<file path="config.mk">
export PLATFORM = ihp-sg13g2
export DESIGN_NAME = onehot_grant_decoder_flat
export DESIGN_NICKNAME = d
export VERILOG_FILES = /design/src/rtl/onehot_grant_decoder_if.sv /design/src/rtl/onehot_grant_decoder.sv /design/src/flat_wrapper.sv
export SDC_FILE = /design/constraint.sdc
export NUM_CORES = 1
export LEC_CHECK = 0
export BUFFER_PORTS_ARGS = -buffer_cell sg13g2_buf_2
export CORE_AREA = 24 24 87 90
export CTS_BUF_LIST = sg13g2_buf_16
export DETAILED_ROUTE_END_ITERATION = 6
export DIE_AREA = 0 0 111 114
export PLACE_DENSITY_LB_ADDON = 0.12
export SLEW_MARGIN = 20
export SYNTH_ARGS = -nofsm -noshare
export SYNTH_HDL_FRONTEND = slang
export SYNTH_SLANG_ARGS = --single-unit
</file>
<file path="constraint.sdc">
create_clock -name clk -period 0.9 [get_ports clk]
set_input_delay 0.18 -clock clk [delete_from_list [all_inputs] [get_ports clk]]
set_output_delay 0.18 -clock clk [all_outputs]
set_load 0.005 [all_outputs]
</file>
<file path="src/rtl/onehot_grant_decoder_if.sv">
// rtl/onehot_grant_decoder_if.sv - handshake and grant bus between encoder, decoder and consumer
interface onehot_grant_decoder_if #(
    parameter int IDX_W = 2
);
    localparam int OUT_W = 1 << IDX_W;

    logic [IDX_W-1:0] in_code;
    logic             in_valid;
    logic             in_ready;
    logic [OUT_W-1:0] out;
    logic             out_valid;
    logic             ack;
    logic             busy;

    // Upstream encoder and downstream consumer side
    modport master (
        output in_code, in_valid, ack,
        input  in_ready, out, out_valid, busy
    );

    // Decoder side
    modport slave (
        input  in_code, in_valid, ack,
        output in_ready, out, out_valid, busy
    );
endinterface

</file>
<file path="src/rtl/onehot_grant_decoder.sv">
// rtl/onehot_grant_decoder.sv - registered 2-to-4 grant decoder, break-before-make, optional DEC_AUTO_RELEASE_EN
module onehot_grant_decoder #(
    parameter int IDX_W       = 2,
    parameter int HOLD_CYCLES = 4
) (
    input  logic                   clk,
    input  logic                   rst,
    onehot_grant_decoder_if.slave  bus
);
    localparam int OUT_W = 1 << IDX_W;

    typedef enum logic [1:0] {
        IDLE  = 2'd0,
        GRANT = 2'd1,
        GAP   = 2'd2
    } state_t;

    state_t           state_q, state_d;
    logic [OUT_W-1:0] out_q, out_d;
    logic [IDX_W-1:0] pend_code_q, pend_code_d;
    logic             pend_valid_q, pend_valid_d;
    logic             transfer;
    logic             release_grant;

`ifdef DEC_AUTO_RELEASE_EN
    localparam logic [7:0] HOLD_LAST = 8'(HOLD_CYCLES - 1);
    logic [7:0] hold_cnt_q, hold_cnt_d;
`endif

    function automatic logic [OUT_W-1:0] onehot(input logic [IDX_W-1:0] code);
        logic [OUT_W-1:0] v;
        v       = '0;
        v[code] = 1'b1;
        return v;
    endfunction

    // State register: async reset drops the grant and discards any pending code at once
    always_ff @(posedge clk or posedge rst) begin
        if (rst) begin
            state_q      <= IDLE;
            out_q        <= '0;
            pend_code_q  <= '0;
            pend_valid_q <= 1'b0;
`ifdef DEC_AUTO_RELEASE_EN
            hold_cnt_q   <= 8'd0;
`endif
        end else begin
            state_q      <= state_d;
            out_q        <= out_d;
            pend_code_q  <= pend_code_d;
            pend_valid_q <= pend_valid_d;
`ifdef DEC_AUTO_RELEASE_EN
            hold_cnt_q   <= hold_cnt_d;
`endif
        end
    end

    // Next-state: grant/gap sequencing, pending buffer fill/drain, hold counting
    always_comb begin
        state_d      = state_q;
        out_d        = out_q;
        pend_code_d  = pend_code_q;
        pend_valid_d = pend_valid_q;
        transfer     = bus.in_valid && !pend_valid_q;
`ifdef DEC_AUTO_RELEASE_EN
        hold_cnt_d    = hold_cnt_q;
        release_grant = bus.ack || (hold_cnt_q == HOLD_LAST);
`else
        release_grant = bus.ack;
`endif
        case (state_q)
            IDLE: begin
                // Idle transfers bypass the pending buffer
                if (transfer) begin
                    state_d = GRANT;
                    out_d   = onehot(bus.in_code);
`ifdef DEC_AUTO_RELEASE_EN
                    hold_cnt_d = 8'd0;
`endif
                end
            end
            GRANT: begin
                if (transfer) begin
                    pend_code_d  = bus.in_code;
                    pend_valid_d = 1'b1;
                end
`ifdef DEC_AUTO_RELEASE_EN
                if (hold_cnt_q != 8'hFF) begin
                    hold_cnt_d = hold_cnt_q + 8'd1;
                end
`endif
                if (release_grant) begin
                    state_d = GAP;
                    out_d   = '0;
                end
            end
            GAP: begin
                // Pending code wins; in_ready is low then, so no transfer can collide
                if (pend_valid_q) begin
                    state_d      = GRANT;
                    out_d        = onehot(pend_code_q);
                    pend_valid_d = 1'b0;
`ifdef DEC_AUTO_RELEASE_EN
                    hold_cnt_d = 8'd0;
`endif
                end else if (transfer) begin
                    state_d = GRANT;
                    out_d   = onehot(bus.in_code);
`ifdef DEC_AUTO_RELEASE_EN
                    hold_cnt_d = 8'd0;
`endif
                end else begin
                    state_d = IDLE;
                end
            end
            default: begin
                state_d = IDLE;
                out_d   = '0;
            end
        endcase
    end

    // Outputs: all derived from registers, in_ready never looks at in_valid
    always_comb begin
        bus.out       = out_q;
        bus.out_valid = (state_q == GRANT);
        bus.in_ready  = !pend_valid_q;
        bus.busy      = (state_q != IDLE) || pend_valid_q;
    end
endmodule

</file>
<file path="src/flat_wrapper.sv">
// flat-port wrapper written by rule: the top's interface ports become plain ports
module onehot_grant_decoder_flat 
#(
    parameter int IDX_W       = 2,
    parameter int HOLD_CYCLES = 4
)
  (clk, rst, bus_in_code, bus_in_valid, bus_ack, bus_in_ready, bus_out, bus_out_valid, bus_busy);
  onehot_grant_decoder_if #(.IDX_W(IDX_W)) bus_i ();
  input  logic clk;
  input  logic rst;
  input wire logic [$bits(bus_i.in_code)-1:0] bus_in_code;
  input wire logic [$bits(bus_i.in_valid)-1:0] bus_in_valid;
  input wire logic [$bits(bus_i.ack)-1:0] bus_ack;
  output wire logic [$bits(bus_i.in_ready)-1:0] bus_in_ready;
  output wire logic [$bits(bus_i.out)-1:0] bus_out;
  output wire logic [$bits(bus_i.out_valid)-1:0] bus_out_valid;
  output wire logic [$bits(bus_i.busy)-1:0] bus_busy;
  assign bus_i.in_code = bus_in_code;
  assign bus_i.in_valid = bus_in_valid;
  assign bus_i.ack = bus_ack;
  assign bus_in_ready = bus_i.in_ready;
  assign bus_out = bus_i.out;
  assign bus_out_valid = bus_i.out_valid;
  assign bus_busy = bus_i.busy;
  onehot_grant_decoder #(.IDX_W(IDX_W), .HOLD_CYCLES(HOLD_CYCLES)) u_core (.clk(clk), .rst(rst), .bus(bus_i));
endmodule
</file>
==> flow_metrics.tcl, run 1 <==
set metrics [dict create \
    slew_viol_final 0 \
    slowest_stage "dfrbpq_1" \
    rsz0062_at_grt "false" \
    slowest_delay_ns 0.19 \
    cts_resized 0 \
    io_pins 13 \
    yosysMostFrequentCell "inv_1" \
    worstPathCellList "buf_1 > a21oi_1 > a221oi_1 > a221oi_1" \
    skew_ns 0.0009095 \
    crit_type "reg2reg" \
    clk_pin_slew_worst_paths_ns 0.02 \
    min_from "bus_ack" \
    slew_headroom_pct 92.36 \
    yosys.area_share.xor_xnor_pct 0 \
    synthSimpleGateAreaFrac_pct 17.01 \
    worst_r2r_path_depth 4 \
    powerDensity_mw_per_mm2 1662 \
    worst_slack_ns 0.06481 \
    cts.sinks 9 \
    drt_iter0_markers 45 \
    total_power_uw 2011 \
    pwr-share-comb_pct 26.5 \
    drv_cap 0 \
    nets 84 \
    postRouteAntennaNets 0 \
    critPathMostFrequentCell "a221oi_1" \
    holdPathStages 2 \
    cts-root-buf "buf_16" \
    die_h_um 114 \
    internal-power_uw 1552 \
    synth_compound_area_share_pct 17.42 \
    grt_pass1_wl_mm 2.923 \
    syn2layout_area_growth_pct 38.38 \
    cp_max_fo 4 \
    finalCriticalPeriod_ns 0.8352 \
    synth.area.mux_share_pct 8.299 \
    synth_area_um2 874.5 \
    cts_buffers 3 \
    htree_levels 1 \
    port_buffers 12 \
    synthTopCellsByArea "dfrbpq_1 50%, mux2_1 8.3%, inv_1 6.8%, a221oi_1 6.6%, a21oi_1 5.2%" \
    p_leak_uw 0.1670 \
    synth_top_area_share_pct 50.42 \
    p_seq_share_pct 42.6 \
    hold_buffers 0 \
    ys_ff_latch 9 \
    regToRegSetupSlack_ns 0.06 \
    switchingPower_uw 459.2 \
    yosysUniqueCellTypes 16 \
    synth_seq_area_share_pct 50.42 \
    post_cts.repair.setup_buffers 0 \
    r2r-start "u_core.state_q[1]" \
    postPlaceCellArea_mm2 0.001058 \
    first_global_vias 465 \
    ir_worst_vdd_mv 8.453 \
    fin_setup_tns_ns 0 \
    ys.warnings.count 1 \
    cp.arrival_ns 0.82 \
    num_rows 16 \
    final-setup-viol-count 0 \
    initial_core_util_pct 23.00 \
    die_w_um 111 \
    drc 0 \
    fanout_violations 0 \
    synth_comb_area_leader "compound AO/OA/AOI/OAI gates" \
    fin_crit_sh_pct 92.80 \
    dr.pass1.iters 3 \
    hold_ws_ns 0.2259 \
    drt_wl_total_mm 1.769 \
    p_sw_share_pct 22.84 \
    timing.rr.end "u_core.bus.out[1]" \
    wl_metal3_um 774 \
    tightest_slew_ns 0.1916 \
    status "complete, no violations" \
    num_tap_cells 0 \
    dieArea_mm2 0.01265 \
    vias 428 \
    viasPerCell 5.558 \
    drive_gt1_share_pct 29.87 \
    antenna_found_initial 0 \
    hold_violations 0 \
    avgSynthCellArea_um2 16.50 \
    yosys.area.top_type "dfrbpq_1" \
    clk_latency_ns 0.12 \
    gp_congestion 0.4700 \
    track_usage_pct 2.268 \
    wl_metal2_um 987 \
    route.metal4.wl_um 7 \
    dp_hpwl_mm 1.490 \
    crit_path_end_kind "register" \
    critical_path_required_ns 0.88 \
    hold_class "in2reg" \
    grt_max_degree 9 \
    design_area_mm2 0.001210 \
    n_antenna_cell 0 \
    overflow 0 \
    syn_inst 53 \
    dp_slack_ns -0.01918 \
    ys_top_cells_by_count "11 x inv_1, 9 x dfrbpq_1, 5 x a21oi_1, 4 x a221oi_1, 4 x mux2_1" \
    start_kind "register" \
    fmax_mhz 1197 \
    synth_top_flop_cell "dfrbpq_1" \
    tritoncts "built" \
    hold_path_end "u_core.state_q[1]" \
    avgRoutedWirePerCell_um 22.97 \
    synth_fp_nets 59 \
    coreArea_mm2 0.003803 \
    clkPwrFrac_pct 30.9 \
    clockBufferDepth 2 \
]
power by group through the flow:
stage / clock network [uW] / registers (uW) / logic (uW)
2_1_floorplan: 0 / 848 / 308
3_3_place_gp: 0 / 863 / 531
3_5_place_dp: 0 / 857 / 536
4_1_cts: 631 / 852 / 541
5_1_grt: 650 / 870 / 613
6_report: 622 / 856 / 532
cells in the final DEF (no fill, tap or decap), types with 2 or more instances in the layout:
cell / count
buf_2: 13
inv_1: 12
dfrbpq_1: 8
buf_1: 6
a21oi_1: 5
mux2_1: 4
a221oi_1: 4
nor2b_2: 3
nor2_1: 3
o21ai_1: 3
buf_16: 3
and2_1: 2
a22oi_1: 2
kinds of logic after synthesis:
| group | after synthesis |
|---|---|
| AO/OA/AOI/OAI | 14 |
| buffers and inverters | 11 |
| flip-flops | 9 |
| multiplexers | 4 |
| AND/OR/NAND/NOR | 15 |
critical path, delay by kind of cell (launching register included):
family / cells / cell delay, ns
buffers and inverters: 1 / 0.09
AOI/OAI and AO/OA: 3 / 0.42
DFF: 1 / 0.19
registers in the layout, summed over array words and instances, names as in the netlist:
signal / count
u_core.bus.out: 4
u_core.pend_code_q: 2
u_core.pend_valid_q: 1
u_core.state_q: 2
per-stage QoR:
stage,instances,util [%]
finish,77,31.82
global route,77,31.82
CTS,77,31.54
detailed placement,73,27.81
global placement,73,27.81
floorplan,53,-
layer usage:
| layer | vias to the layer above | part of all wire (%) | GRT usage, % |
|---|---|---|---|
| Metal3 | 2 | 44 | 3.495 |
| Metal1 | 241 | - | - |
| Metal2 | 185 | 56 | 5.901 |
| Metal4 | 0 | 0.40 | 0 |
| Metal5 | - | 0 | 0 |
worst max-delay path by stage:
stage                   startpoint                end  slack (ns)  cells after the start
5_1_grt          u_core.state_q[0]  u_core.bus.out[2]      0.0004                      4
2_1_floorplan         bus_in_valid  u_core.bus.out[2]        0.07                      4
3_5_place_dp          bus_in_valid  u_core.bus.out[2]       -0.02                      5
3_3_place_gp          bus_in_valid  u_core.bus.out[2]       -0.01                      5
6_report         u_core.state_q[1]  u_core.bus.out[1]        0.06                      4
4_1_cts        u_core.pend_valid_q           bus_busy        0.04                      3
cell type report:
type / instances / area (um2)
fill: 267 / 2593
sequential: 9 / 442.7
multi-input combinational: 33 / 381.0
timing repair buffer: 20 / 185.1
clock buffer: 3 / 136.1
inverter: 11 / 59.88
clock inverter: 1 / 5.443
Note: power is estimated with default switching activity, not from simulation.
==> run 2, diff against run 1 <==
--- a/config.mk
+++ b/config.mk
@@ -5,6 +5,7 @@
 export SDC_FILE = /design/constraint.sdc
 export NUM_CORES = 1
 export LEC_CHECK = 0
+export ABC_AREA = 1
 export BUFFER_PORTS_ARGS = -buffer_cell sg13g2_buf_2
 export CORE_AREA = 24 24 87 90
 export CTS_BUF_LIST = sg13g2_buf_16
==> flow_metrics.tcl, run 2 <==
set metrics [dict create \
    status "complete, no violations" \
    gp_congestion 0.4762 \
    metal4_usage_pct 0 \
    dr.pass1.iters 4 \
    die_h_um 114 \
    clk_pin_slew_worst_paths_ns 0.02 \
    dieArea_mm2 0.01265 \
    metal3_usage_pct 3.353 \
    tightest_slew_ns 0.1949 \
    synth.area.mux_share_pct 0 \
    drive_gt1_share_pct 29.76 \
    slew_viol_final 0 \
    fin_setup_tns_ns 0 \
    drc 0 \
    fanout_violations 0 \
    cp_max_fo 8 \
    synth_top_area_share_pct 47.93 \
    synth_area_um2 919.9 \
    grt_max_degree 9 \
    worst_slack_ns 0.1237 \
    regToRegSetupSlack_ns 0.17 \
    worst_r2r_path_depth 3 \
    multi_input_comb_area_um2 399.2 \
    fmax_mhz 1288 \
    viasPerCell 5.762 \
    first_global_vias 538 \
    grt_pass1_wl_mm 3.168 \
    n_antenna_cell 0 \
    yosys.area.top_type "dfrbpq_1" \
    port_buffers 12 \
    cts_resized 0 \
    min_from "bus_ack" \
    rsz0062_at_grt "false" \
    syn2layout_area_growth_pct 28.21 \
    syn_inst 67 \
    ys_ff_latch 9 \
    ir_worst_vdd_mv 9.716 \
    ys_top_cells_by_count "20 x nand2_1, 10 x inv_1, 9 x dfrbpq_1, 9 x nand3_1, 4 x nand4_1" \
    fillers 265 \
    nets 91 \
    use_metal2_pct 6.479 \
    yosys.area_share.xor_xnor_pct 0 \
    cp.arrival_ns 0.60 \
    synth_fp_nets 73 \
    crit_path_end_kind "primary output" \
    skew_ns 0.0007824 \
    clockBufferDepth 2 \
    cts.sinks 9 \
    ys.warnings.count 1 \
    dp_hpwl_mm 1.475 \
    timing.rr.end "u_core.bus.out[3]" \
    antenna_found_initial 0 \
    crit_type "reg2out" \
    die_w_um 111 \
    initial_core_util_pct 24.19 \
    avgSynthCellArea_um2 13.73 \
    drt_iter0_markers 68 \
    synth_top_flop_cell "dfrbpq_1" \
    hold_buffers 0 \
    clk_latency_ns 0.12 \
    seq_area_um2 440.9 \
    synthTopCellsByArea "dfrbpq_1 48%, nand2_1 16%, nand3_1 8.9%, inv_1 5.9%, nand4_1 4.7%" \
    p_leak_uw 0.1688 \
    yosysMostFrequentCell "nand2_1" \
    slowest_delay_ns 0.24 \
    track_usage_pct 2.350 \
    htree_levels 1 \
    hold_class "in2reg" \
    vias 484 \
    tritoncts "built" \
    postRouteAntennaNets 0 \
    avgRoutedWirePerCell_um 22.20 \
    final-setup-viol-count 0 \
    overflow 0 \
    post_cts.repair.setup_buffers 0 \
    final_common_cell "nand2_1" \
    worstPathCellList "inv_2 > nand3_1 > buf_2" \
    slew_headroom_pct 92.23 \
    grt.busiest_layer "Metal2" \
    slowest_stage "dfrbpq_1" \
    hold_violations 0 \
    hold_path_end "u_core.state_q[1]" \
    drv_cap 0 \
    hold_ws_ns 0.2280 \
    synth_compound_area_share_pct 5.325 \
    finalCriticalPeriod_ns 0.7763 \
    largest_reg_flops 4 \
    io_pins 13 \
    num_tap_cells 0 \
    synth_seq_area_share_pct 47.93 \
    r2r-start "u_core.pend_valid_q" \
    num_rows 16 \
    fin_crit_sh_pct 86.26 \
    holdPathStages 2 \
    start_kind "register" \
    dp_slack_ns 0.1716 \
    synth_comb_area_leader "simple AND/OR/NAND/NOR gates" \
    layout_common_cells "20 x nand2_1, 13 x buf_2, 11 x inv_1" \
    coreArea_mm2 0.003803 \
    critical_path_required_ns 0.72 \
    cts_buffers 3 \
    cts-root-buf "buf_16" \
    drt_wl_total_mm 1.865 \
    synthSimpleGateAreaFrac_pct 38.07 \
    yosysUniqueCellTypes 14 \
    powerDensity_mw_per_mm2 1678 \
]
run 2: worst max-delay path: cells and delay by family (launching register included):
family | cells | cell delay (ns)
DFF | 1 | 0.24
buffers and inverters | 2 | 0.17
and+or+nand+nor | 1 | 0.07
run 2: how the worst max path moves through the flow:
stage,startpoint,endpoint,slack (ns),depth (start not counted)
6_report,u_core.pend_valid_q,bus_busy,0.12,3
5_1_grt,u_core.pend_valid_q,bus_busy,0.07,3
4_1_cts,u_core.pend_valid_q,bus_busy,0.11,3
3_5_place_dp,bus_in_valid,u_core.pend_code_q[0],0.17,5
3_3_place_gp,u_core.pend_valid_q,u_core.bus.out[3],0.14,3
2_1_floorplan,u_core.pend_valid_q,u_core.pend_code_q[0],0.28,3
run 2: layout make-up:
| cell class | instances | area share (%) |
|---|---|---|
| repair buffers | 13 | 10.00 |
| clock buffers | 3 | 11.54 |
| clock inverters | 1 | 0.4615 |
| flip-flops and latches | 9 | 37.38 |
| multi-input cells | 45 | 33.85 |
| inverters | 13 | 6.769 |
run 2: metrics by stage:
stage	utilization, %	cells	area, um2	power, uW
after floorplan	-	67	919.9	1154
after global placement	27.29	80	1038	1370
after detailed placement	27.29	80	1038	1357
after CTS	31.01	84	1179	2001
after global routing	31.01	84	1179	2114
final	31.01	84	1179	1980
run 2: layer usage:
metal	part of all wire (%)	wire (um)	vias to the layer above
Metal1	-	-	258
Metal2	60	1112	224
Metal3	40	745	2
Metal4	0.38	7	0
Metal5	0	0	-
run 2: power by group:
| part | total, uW | switching, uW | internal [uW] |
|---|---|---|---|
| clock network | 637 | 149 | 488 |
| registers | 886 | 108 | 778 |
| logic | 456 | 253 | 203 |
| total | 1980 | 510 | 1470 |
run 2: cells by family (layout without fill, tap and decap cells):
family | count (synthesis) | after routing
AO/OA/AOI/OAI | 5 | 5
buffers and inverters | 13 | 30
flip-flops | 9 | 9
AND/OR/NAND/NOR | 40 | 40
==> run 3, diff against run 2 <==
--- a/config.mk
+++ b/config.mk
@@ -12,6 +12,7 @@
 export DETAILED_ROUTE_END_ITERATION = 6
 export DIE_AREA = 0 0 111 114
 export PLACE_DENSITY_LB_ADDON = 0.12
+export RECOVER_POWER = 50
 export SLEW_MARGIN = 20
 export SYNTH_ARGS = -nofsm -noshare
 export SYNTH_HDL_FRONTEND = slang
==> flow_metrics.tcl, run 3 (synthesis results as in run 2) <==
set metrics [dict create \
    num_rows 16 \
    num_tap_cells 0 \
    fanout_violations 0 \
    overflow 0 \
    fmax_mhz 1288 \
    nets 91 \
    clk_latency_ns 0.12 \
    largest_reg_flops 4 \
    clockBufferDepth 2 \
    cts.sinks 9 \
    cp-startpoint "u_core.pend_valid_q" \
    hold_violations 0 \
    post_cts.repair.setup_buffers 0 \
    hold_class "in2reg" \
    viasPerCell 5.833 \
    n_antenna_cell 0 \
    ir_worst_vdd_mv 9.729 \
    avgRoutedWirePerCell_um 22.08 \
    min_from "bus_ack" \
    gp_congestion 0.4762 \
    syn2layout_area_growth_pct 27.42 \
    r2r-start "u_core.pend_valid_q" \
    cp.arrival_ns 0.60 \
    fin_crit_sh_pct 86.27 \
    start_kind "register" \
    tritoncts "built" \
    dieArea_mm2 0.01265 \
    drc 0 \
    initial_core_util_pct 24.19 \
    hold_buffers 0 \
    cts_resized 0 \
    status "complete, no violations" \
    cp_max_fo 8 \
    tightest_slew_ns 0.2519 \
    drv_cap 0 \
    first_global_vias 538 \
    dp_slack_ns 0.1716 \
    dp_hpwl_mm 1.475 \
    final_common_cell "nand2_1" \
    final-setup-viol-count 0 \
    total_power_uw 1968 \
    clk_pin_slew_worst_paths_ns 0.02 \
    drt_wl_total_mm 1.855 \
    final_core_util_pct 30.82 \
    finalCriticalPeriod_ns 0.7764 \
    crit_path_end_kind "primary output" \
    crit_type "reg2out" \
    rsz0062_at_grt "false" \
    drive_gt1_share_pct 25.00 \
    grt_max_degree 9 \
    drt_iter0_markers 69 \
    slew_headroom_pct 89.95 \
    die_h_um 114 \
    slew_viol_final 0 \
    track_usage_pct 2.350 \
    die_w_um 111 \
    fin_setup_tns_ns 0 \
    htree_levels 1 \
    design_area_mm2 0.001172 \
    powerDensity_mw_per_mm2 1679 \
    layout_common_cells "20 x nand2_1, 11 x inv_1, 9 x nand3_1, 9 x buf_2, 9 x dfrbpq_1" \
    coreArea_mm2 0.003803 \
    postPlaceCellArea_mm2 0.001038 \
    worst_slack_ns 0.1236 \
    postRouteAntennaNets 0 \
    dr.pass1.iters 4 \
    cts-root-buf "buf_16" \
    p_leak_uw 0.1685 \
    cts_buffers 3 \
    io_pins 13 \
    port_buffers 12 \
    vias 490 \
    critical_path_required_ns 0.72 \
    antenna_found_initial 0 \
    grt_pass1_wl_mm 3.168 \
    skew_ns 0.0008378 \
]
run 3: critical path, cell delays in order, from the launching register on:
cell      delay [ns]
dfrbpq_1        0.24
inv_2           0.08
nand3_1         0.07
buf_2           0.09
run 3: final timing paths:
| check | end | slack (ns) | depth (start not counted) |
|---|---|---|---|
| worst max-delay path | bus_busy | 0.12 | 3 |
| worst min-delay path | u_core.state_q[1] | 0.23 | 2 |
| worst max register to register | u_core.bus.out[3] | 0.16 | 3 |
| worst min register to register | u_core.pend_code_q[1] | 0.31 | 2 |
| max in group asynchronous | u_core.state_q[0] | 0.32 | 3 |
| min in group asynchronous | u_core.state_q[1] | 0.27 | 2 |
run 3: routing by layer:
| layer | vias to the layer above | wire [um] | global-route usage (%) |
|---|---|---|---|
| Metal3 | 4 | 750 | 3.353 |
| Metal5 | - | 0 | 0 |
| Metal2 | 228 | 1093 | 6.479 |
| Metal1 | 258 | - | - |
| Metal4 | 0 | 11 | 0 |
run 3: area by class of cell:
cell class	instances	area (um2)
Fill cell	266	2631
Sequential cell	9	440.9
Multi-Input combinational cell	45	399.2
Clock buffer	3	136.1
Timing Repair Buffer	13	110.7
Inverter	13	79.83
Clock inverter	1	5.443
run 3: per-stage QoR:
stage	hold WS, ns	std cells
2_1_floorplan	0.2713	67
3_3_place_gp	0.3216	80
3_5_place_dp	0.3098	80
4_1_cts	0.2267	84
5_1_grt	0.2292	84
6_report	0.2280	84
run 3: where the power goes:
| part | internal, uW | switching (uW) |
|---|---|---|
| Combinational | 192 | 254 |
| Clock | 488 | 149 |
| Sequential | 778 | 107 |
| Total | 1460 | 510 |
